==> src/rtl/sm510_key_matrix.sv <==
// sm510_key_matrix
// Input stage in front of the SM510 core. It synchronizes and debounces the
// 32 matrix buttons plus the Beta and BA buttons. It then folds the debounced
// matrix through the core's strobe lines to form the K input port. It also
// raises a one-cycle change event for host-side glue.
//
// Ports
//   clk        system clock
//   rst        asynchronous active-low reset
//   keys_raw   raw matrix buttons, 1 = pressed, index = strobe*4 + K bit
//   beta_raw   raw Beta button, 1 = pressed
//   ba_raw     raw BA button, 1 = pressed
//   S          core strobe lines; bit i enables matrix row i
//   K          key input port to the core (registered)
//   Beta, BA   debounced dedicated buttons (registered)
//   any_key    OR of all debounced matrix keys (registered)
//   key_event  one-cycle pulse after a debounced change
//   key_code   index of the lowest changed key (0-31 matrix, 32 Beta, 33 BA)
//   key_state  new level of that key
module sm510_key_matrix #(
    parameter int TICK_DIV    = 1024,
    parameter int DEB_SAMPLES = 8
) (
    input  logic        clk,
    input  logic        rst,
    input  logic [31:0] keys_raw,
    input  logic        beta_raw,
    input  logic        ba_raw,
    input  logic [7:0]  S,
    output logic [3:0]  K,
    output logic        Beta,
    output logic        BA,
    output logic        any_key,
    output logic        key_event,
    output logic [5:0]  key_code,
    output logic        key_state
);

    localparam int NK = 34;
    localparam int PW = (TICK_DIV > 1) ? $clog2(TICK_DIV) : 1;
    localparam int CW = (DEB_SAMPLES > 1) ? $clog2(DEB_SAMPLES) : 1;

    // Lowest set bit of a change mask; zero when nothing changed.
    function automatic logic [5:0] lowest_idx(input logic [NK-1:0] v);
        lowest_idx = 6'd0;
        for (int i = NK - 1; i >= 0; i--) begin
            if (v[i]) begin
                lowest_idx = 6'(i);
            end else begin
                lowest_idx = lowest_idx;
            end
        end
    endfunction

    // Matrix fold: every active strobe ORs its row of four keys onto K.
    function automatic logic [3:0] fold_matrix(input logic [7:0] s, input logic [31:0] db);
        fold_matrix = 4'd0;
        for (int i = 0; i < 8; i++) begin
            for (int j = 0; j < 4; j++) begin
                fold_matrix[j] = fold_matrix[j] | (s[i] & db[i*4+j]);
            end
        end
    endfunction

    logic [NK-1:0] raw_s;
    logic [NK-1:0] sync1_q, sync2_q;
    logic [PW-1:0] presc_q, presc_d;
    logic          tick_s;
    logic [NK-1:0] db_q, db_d;
    logic [CW-1:0] cnt_q [NK];
    logic [CW-1:0] cnt_d [NK];
    logic [NK-1:0] chg_s;
    logic [3:0]    k_q, k_d;
    logic          beta_q, beta_d, ba_q, ba_d, any_q, any_d;
    logic          event_q, event_d, state_q, state_d;
    logic [5:0]    code_q, code_d;

    assign raw_s = {ba_raw, beta_raw, keys_raw};

    // Next-state logic: prescaler, per-key debounce, change event and output images.
    always_comb begin
        tick_s  = (presc_q == PW'(TICK_DIV - 1));
        presc_d = tick_s ? {PW{1'b0}} : presc_q + PW'(1);
        db_d    = db_q;
        cnt_d   = cnt_q;
        if (tick_s) begin
            for (int n = 0; n < NK; n++) begin
                if (sync2_q[n] == db_q[n]) begin
                    // Agreement restarts the count so short glitches are dropped.
                    cnt_d[n] = {CW{1'b0}};
                end else if (cnt_q[n] == CW'(DEB_SAMPLES - 1)) begin
                    db_d[n]  = sync2_q[n];
                    cnt_d[n] = {CW{1'b0}};
                end else begin
                    cnt_d[n] = cnt_q[n] + CW'(1);
                end
            end
        end else begin
            db_d = db_q;
        end
        chg_s   = db_d ^ db_q;
        event_d = |chg_s;
        if (|chg_s) begin
            code_d  = lowest_idx(chg_s);
            state_d = db_d[lowest_idx(chg_s)];
        end else begin
            code_d  = code_q;
            state_d = state_q;
        end
        k_d    = fold_matrix(S, db_q[31:0]);
        beta_d = db_q[32];
        ba_d   = db_q[33];
        any_d  = |db_q[31:0];
    end

    // State registers; reset discards any partial debounce count.
    always_ff @(posedge clk or negedge rst) begin
        if (!rst) begin
            sync1_q <= {NK{1'b0}};
            sync2_q <= {NK{1'b0}};
            presc_q <= {PW{1'b0}};
            db_q    <= {NK{1'b0}};
            for (int n = 0; n < NK; n++) begin
                cnt_q[n] <= {CW{1'b0}};
            end
            k_q     <= 4'd0;
            beta_q  <= 1'b0;
            ba_q    <= 1'b0;
            any_q   <= 1'b0;
            event_q <= 1'b0;
            code_q  <= 6'd0;
            state_q <= 1'b0;
        end else begin
            sync1_q <= raw_s;
            sync2_q <= sync1_q;
            presc_q <= presc_d;
            db_q    <= db_d;
            cnt_q   <= cnt_d;
            k_q     <= k_d;
            beta_q  <= beta_d;
            ba_q    <= ba_d;
            any_q   <= any_d;
            event_q <= event_d;
            code_q  <= code_d;
            state_q <= state_d;
        end
    end

    assign K         = k_q;
    assign Beta      = beta_q;
    assign BA        = ba_q;
    assign any_key   = any_q;
    assign key_event = event_q;
    assign key_code  = code_q;
    assign key_state = state_q;

endmodule
==> config.mk <==
export PLATFORM = asap7
export DESIGN_NAME = sm510_key_matrix
export DESIGN_NICKNAME = d
export VERILOG_FILES = /design/src/rtl/sm510_key_matrix.sv
export SDC_FILE = /design/constraint.sdc
export NUM_CORES = 1
export LEC_CHECK = 0
export ABC_CLOCK_PERIOD_IN_PS = 670
export BUFFER_PORTS_ARGS = -buffer_cell BUFx2_ASAP7_75t_R
export CAP_MARGIN = 20
export CORE_ASPECT_RATIO = 0.6
export CORE_UTILIZATION = 45
export CORNER = TC
export DETAILED_ROUTE_END_ITERATION = 12
export GPL_ROUTABILITY_DRIVEN = 0
export PLACE_DENSITY = 0.7
export SLEW_MARGIN = 30
export SYNTH_ARGS = -nofsm -noshare
export SYNTH_HDL_FRONTEND = slang
export SYNTH_SLANG_ARGS = --single-unit
==> constraint.sdc <==
# times in ps, capacitances in fF
create_clock -name clk -period 670 [get_ports clk]
set_input_delay 100.5 -clock clk [delete_from_list [all_inputs] [get_ports clk]]
set_output_delay 100.5 -clock clk [all_outputs]
set_load 0.5 [all_outputs]
==> metrics.md, run 1 <==
| Metric | Value |
|---|---|
| Status | completed |
| Count of different cell masters after synthesis | 35 |
| All-Layer GR Usage | 9.15% |
| Congestion Overflow GR | 0 |
| Clk pin slew, worst setup/hold paths | 24 ps |
| Clock tree sinks | 229 |
| Die W | 27.5 µm |
| Final worst-path cycle share | 90.0% |
| Slowest stage delay, CP | 79 ps |
| FP Rows | 56 |
| Fin. Hold Viols | 0 |
| Post-route DRC | 0 |
| Vias in the first global route | 10500 |
| Setup ws final | 67.0 ps |
| Cell area after synthesis | 176 µm² |
| Setup Fix Bufs, Post-CTS | 0 |
| Static Leak | 147 nW |
| Switching power | 173 µW |
| Maximum buffer depth of the clock tree | 3 |
| RSZ-0062 raised after global routing | false |
| H-tree levels | 1 |
| Slew of the pin with the lowest slew margin | 203 ps |
| Mapped Cells | 1179 |
| Slew HR | 36.5% |
| Post-layout min period | 603 ps |
| Top Ports | 59 |
| Worst path cell trace | OR5x2 > BUFx3 > OR4x1 > OR3x1 > OA211x2 > OA21x2 > OA21x2 > OAI21x1 > AND2x2 > OA31x2 > AO221x1 > OA211x2 > OA31x2 |
| Delay-heaviest family, CP | compound AO/OA/AOI/OAI gates |
| Nets | 1498 |
| Layout Cells excl Fill | 1603 |
| CTS tree | done |
| Ys Warns | 1 |
| Via Count | 12200 |
| Largest net degree at the start of global routing | 94 |
| DRT Wirelength | 3690 µm |
| Post-cts resize count | 0 |
| Die area | 476 µm² |
| Fill count | 2000 |
| P_int | 445 µW |
| Min-Delay Path Class | in2async |
| M2 WL | 1430 µm |
| Layout cell share with drive strength beyond 1 | 20.0% |
| Max Cap Violations | 0 |
| Final Skew | 9.44 ps |
| Crit path DAT | 676 ps |
| P per Cell Area | 3100 nW/µm² |
| DR pass1 iterations | 4 |
| Final Max Tran Viols | 0 |
| Worst path required time | 743 ps |
| Fmax | 1.66 GHz |
| Ant diodes | 0 |
| Cts bufs inserted | 14 |
| Root buf cell | BUFx8 |
| ANT nets after route | 0 |
| WS Path Type | reg2reg |
| Final setup vio count | 0 |
| Initial Utilization | 45.7% |
| Seq pwr share | 41.9% |
| Vias per cell | 7.64 |
| Routed wl M3 | 1690 µm |
| Crit path capture type | flip-flop |
| Synthesized area per cell | 0.149 µm² |
| Initial DRC count | 356 |
| Die Y-Extent | 17.3 µm |
| Post-synthesis register bit count | 229 |
| Hold buffers post-CTS | 0 |
| Max IR drop VDD | 1.60 mV |
| Crit path buffers/inverters | 1 |
| Comb power frac | 5.9% |
| Switching part of the total | 28.0% |
| Fin Setup TNS | 0 ps |
| Clk Latency, worst-skew pair | 87 ps |
| Clock power frac | 52.2% |
| CP Max Fanout | 21 |
| First-pass GRT wire length | 5660 µm |
| M4 WL post-DR | 484 µm |
| Core footprint | 385 µm² |
| Setup crit start kind | flip-flop |
| Final HPWL DP | 2780 µm |
| Place WS | 80.0 ps |
| Inst Count DP | 1577 |
| P&R area growth vs syn | 13.4% |
| IO Port Bufs | 58 |
| Sequential share of the synthesized area | 49.4% |
| Slowest CP cell | DFFASRHQNx1 |
| Mean routed wirelength per cell | 2.30 µm |
[cells in the mapped netlist (all sizes together)]
library cell | count | area share [%]
DFFASRHQN | 229 | 49
INV | 161 | 4.0
NOR2 | 96 | 4.8
AO21 | 91 | 4.5
OA21 | 80 | 4.6
OR3 | 61 | 3.0
NAND2 | 60 | 3.0
OAI21 | 57 | 3.8
BUF | 44 | 1.9
OR4 | 32 | 1.9
AOI21 | 31 | 2.1
XOR2 | 28 | 2.6
AND4 | 27 | 1.6
XNOR2 | 23 | 2.1
OR2 | 21 | 1.0
AO22 | 20 | 1.5
AND3 | 17 | 0.85
AND2 | 16 | 0.80
OR5 | 16 | 1.1
AO32 | 14 | 0.93
OA211 | 13 | 0.86
OAI22 | 11 | 0.91
AND5 | 10 | 0.66
OA31 | 9 | 1.1
AO221 | 5 | 0.41
AO211 | 1 | 0.13
AOI211 | 1 | 0.10
NAND3 | 1 | 0.091
NOR3 | 1 | 0.091
OA222 | 1 | 0.10
OA22 | 1 | 0.083
TIEHI | 1 | 0.025
[logic make-up after synthesis]
family	share of synthesized area [%]
XOR/XNOR	4.65
AO/OA/AOI/OAI	21.2
other	0.0249
flip-flops	49.4
AND/OR/NAND/NOR	18.8
buffers and inverters	5.92
[state kept, by name, summed over array words and instances (netlist names)]
signal     flops
sync1_q       34
key_state      1
sync2_q       34
K              4
key_code       6
any_key        1
BA             1
presc_q       10
db_q          34
Beta           1
key_event      1
cnt_q        102
[cell type report]
cell class                      instances  area, µm²  area share (%)
Clock buffer                           22       5.72            2.87
Inverter                              161       7.04            3.53
Tie cell                              229       10.0            5.03
Timing Repair Buffer                   75       6.66            3.34
Sequential cell                       229       86.8            43.6
Tap cell                              141       4.11            2.06
Multi-Input combinational cell        744       78.5            39.4
Clock inverter                          2      0.394           0.198
[per-stage QoR]
step	hold WS, ps	util [%]	cell area (µm²)	power [mW]
floorplan	46.6	-	186	0.284
global placement	46.9	50.0	192	0.300
detailed placement	46.9	50.0	192	0.300
CTS	13.7	51.6	198	0.621
global route	11.4	51.8	199	0.636
finish	12.5	51.8	199	0.618
[power by group through the flow]
stage          sequential [mW]  clock (mW)  combinational, mW
2_1_floorplan            0.265           0             0.0198
3_3_place_gp             0.266           0             0.0344
3_5_place_dp             0.266           0             0.0345
4_1_cts                  0.260       0.326             0.0346
5_1_grt                  0.259       0.338             0.0393
6_report                 0.259       0.323             0.0366
[layout by cell type, fill, tap and decap left out, types with 13 or more instances in the layout]
cell type / count
AND4x1: 27
BUFx2: 57
OA21x2: 80
AOI21x1: 31
AND2x2: 16
OR4x1: 32
INVx1: 161
OR3x1: 61
OAI21x1: 57
NOR2x1: 96
OA211x2: 13
DFFASRHQNx1: 229
NAND2x1: 60
AO22x1: 20
OR5x1: 15
BUFx3: 13
TIEHIx1: 229
AND3x1: 17
AO32x1: 14
XNOR2x2: 23
OR2x2: 21
AO21x1: 91
XOR2x2: 28
[metal layers]
| metal | up-vias | share of wire [%] | GRT usage [%] |
|---|---|---|---|
| M1 | 4366 | - | - |
| M2 | 6887 | 39 | 23.7 |
| M3 | 887 | 46 | 17.0 |
| M4 | 99 | 13 | 2.86 |
| M5 | 0 | 2.6 | 1.59 |
| M6 | 0 | 0 | 0 |
| M7 | - | 0 | 0 |
[final timing paths]
check                           depth (start not counted)        start          end  slack [ps]
worst min-delay path                                    1          rst     db_q[20]          12
worst min register to register                          1  sync1_q[19]  sync2_q[19]          41
worst max register to register                         13   presc_q[0]    key_state          67
min in group clk                                        1  keys_raw[0]   sync1_q[0]          16
max in group asynchronous                               3          rst  sync1_q[11]         517
worst max-delay path                                   13   presc_q[0]    key_state          67
No activity file was read; power rests on OpenSTA's default activity.
==> inputs of run 2 (changes only) <==
--- a/config.mk
+++ b/config.mk
@@ -5,6 +5,7 @@
 export SDC_FILE = /design/constraint.sdc
 export NUM_CORES = 1
 export LEC_CHECK = 0
+export ABC_AREA = 1
 export ABC_CLOCK_PERIOD_IN_PS = 670
 export BUFFER_PORTS_ARGS = -buffer_cell BUFx2_ASAP7_75t_R
 export CAP_MARGIN = 20
==> metrics.md, run 2 <==
| Metric | Value |
|---|---|
| Largest cells by area after synthesis | DFFASRHQNx1, AND3x1, INVx1, AO21x1, NAND2x1 |
| Fill count | 1980 |
| Switching power | 175 µW |
| Cell area after synthesis | 176 µm² |
| P_int | 423 µW |
| Yosys top cell by area | DFFASRHQNx1 |
| Inst Count DP | 1703 |
| Maximum buffer depth of the clock tree | 3 |
| First-pass GRT wire length | 5690 µm |
| RSZ-0062 raised after global routing | false |
| Seq pwr share | 43.1% |
| Slowest CP cell | DFFASRHQNx1 |
| CP Max Fanout | 32 |
| Final setup vio count | 0 |
| Ant diodes | 0 |
| Initial DRC count | 367 |
| R2r setup slk | 37 ps |
| Largest net degree at the start of global routing | 137 |
| Count leader, synth | INVx1 |
| Mean routed wirelength per cell | 2.14 µm |
| Congestion Overflow GR | 0 |
| Cts bufs inserted | 14 |
| Die area | 477 µm² |
| Crit path DAT | 710 ps |
| Ys flop type | DFFASRHQNx1 |
| Fin. Hold Viols | 0 |
| Clock power frac | 51.6% |
| Core Util, Final | 51.7% |
| Max Cap Violations | 0 |
| Mapped Cells | 1299 |
| Hold buffers post-CTS | 0 |
| Clock tree sinks | 229 |
| Setup crit start kind | flip-flop |
| Crit path capture type | flip-flop |
| Ys Warns | 1 |
| Top Ports | 59 |
| Largest register FFs | 102 |
| Post-layout min period | 633 ps |
| Static Leak | 152 nW |
| Synthesized area per cell | 0.136 µm² |
| WHS | 15.9 ps |
| Commonest non-fill, non-tap cells in the layout | INVx1, DFFASRHQNx1, TIEHIx1 |
| Layout Cells excl Fill | 1729 |
| CTS tree | done |
| M3 GRT Util | 16.2% |
| Final Max Tran Viols | 0 |
| Setup Fix Bufs, Post-CTS | 0 |
| P&R area growth vs syn | 13.1% |
| ANT nets after route | 0 |
| Pwr Total | 599 µW |
| Worst path required time | 747 ps |
| Vias in the first global route | 10600 |
| H-tree levels | 1 |
| GR Util M2 | 25.5% |
| Slowest stage delay, CP | 78 ps |
| IO Port Bufs | 58 |
| Most common cell after layout, fill and taps aside | INVx1 |
| Status | completed |
| Die W | 27.5 µm |
| Slew HR | 47.7% |
| Post-synthesis register bit count | 229 |
| Root buf cell | BUFx8 |
| Initial Utilization | 45.7% |
| Slew of the pin with the lowest slew margin | 167 ps |
| Setup ws final | 36.8 ps |
| Sequential share of the synthesized area | 49.3% |
| Clk Latency, worst-skew pair | 84 ps |
| Count of different cell masters after synthesis | 36 |
| Nets | 1624 |
| Fmax | 1.58 GHz |
| Crit path from | presc_q[0] |
| WS Path Type | reg2reg |
| Reg-to-Reg Start | presc_q[0] |
| Vias per cell | 7.15 |
| Final Skew | 8.18 ps |
| Grt peak-use layer | M2 |
| Worst path cell trace | NOR2x2 > NAND3x2 > NOR2x2 > BUFx6f > BUFx3 > AND3x1 > OAI21x1 > AOI21x1 > OAI21x1 > AOI21x1 > OAI21x1 > AOI21x1 > OAI21x1 > AOI21x1 > OAI21x1 > AOI21x1 > BUFx3 > NOR3x1 > OAI21x1 > AOI21x1 > OAI21x1 > AOI21x1 > OAI21x1 > AOI21x1 |
| M4 GRT Util | 2.29% |
| Min-Delay Path Class | in2reg |
| Largest Register | cnt_q |
| Post-route DRC | 0 |
| Layout cell share with drive strength beyond 1 | 14.2% |
| Comb power frac | 5.3% |
| Die Y-Extent | 17.3 µm |
| DR pass1 iterations | 4 |
| Post-cts resize count | 0 |
| Max IR drop VDD | 1.62 mV |
| Area share of the largest cell type after synthesis | 49.3% |
| Fin Setup TNS | 0 ps |
| P per Cell Area | 3010 nW/µm² |
| Place WS | 37.9 ps |
| Core footprint | 385 µm² |
| Synth cell count leaders | INVx1, DFFASRHQNx1, AND3x1 |
| All-Layer GR Usage | 9.19% |
| FP Rows | 56 |
| DRT Wirelength | 3710 µm |
| Switching part of the total | 29.3% |
| Ys async rst share | 100% |
| Placed cell areas | 193 µm² |
| Hold Path Origin | keys_raw[3] |
| Via Count | 12400 |
| Final worst-path cycle share | 94.5% |
| Clk pin slew, worst setup/hold paths | 20 ps |
| Fin area | 199 µm² |
| Final HPWL DP | 2690 µm |
## run 2: cell types whose count changed in the layout (fill, tap and decap cells not counted), sizes merged, moves of 23 or more
| cell | delta |
|---|---|
| OR4 | -23 |
| OA21 | -29 |
| AND4 | -24 |
| NOR2 | -58 |
| AND3 | +188 |
| XNOR2 | -23 |
| INV | +150 |
## run 2: routing by layer
| layer | part of all wire (%) | wire (µm) |
|---|---|---|
| M4 | 12 | 427 |
| M7 | 0 | 0 |
| M5 | 2.6 | 95 |
| M2 | 42 | 1570 |
| M3 | 44 | 1620 |
| M6 | 0 | 0 |
## run 2: layout make-up
type | count | area, µm² | share of cell area [%]
clock buffer | 18 | 4.93 | 2.47
sequential | 229 | 86.8 | 43.6
clock inverter | 6 | 0.802 | 0.403
multi-input combinational | 723 | 72.4 | 36.4
timing repair buffer | 76 | 6.58 | 3.30
tie | 229 | 10.0 | 5.03
tap | 141 | 4.11 | 2.06
inverter | 307 | 13.5 | 6.79
## run 2: logic make-up (layout without fill, tap and decap cells)
group           after synthesis  after routing  share of synthesized area [%]
compound gates              254            254                           14.9
xor+xnor                     40             40                           3.64
buf+inv                     347            407                           9.63
flops                       229            229                           49.3
other cells                   1            229                         0.0248
simple gates                428            429                           22.5
## run 2: worst paths after layout
path | to | depth (start not counted)
hold / removal | sync1_q[3] | 1
max in group asynchronous | sync1_q[10] | 3
hold reg to reg | sync2_q[25] | 1
setup / recovery | key_state | 24
setup reg to reg | key_state | 24
min in group asynchronous | cnt_q[20] | 1
## run 2: critical path: cells and delay by family (launching register included)
family / cells / cell delay (ps)
AND/OR/NAND/NOR: 5 / 156
AO/OA/AOI/OAI: 16 / 235
buffers and inverters: 3 / 130
flip-flops: 1 / 78
## run 2: power by group through the flow
stage / Combinational [mW] / Sequential, mW / Clock, mW
after floorplan: 0.0167 / 0.264 / 0
after global placement: 0.0305 / 0.265 / 0
after detailed placement: 0.0305 / 0.265 / 0
after CTS: 0.0306 / 0.258 / 0.313
after global routing: 0.0341 / 0.258 / 0.325
final: 0.0318 / 0.258 / 0.309
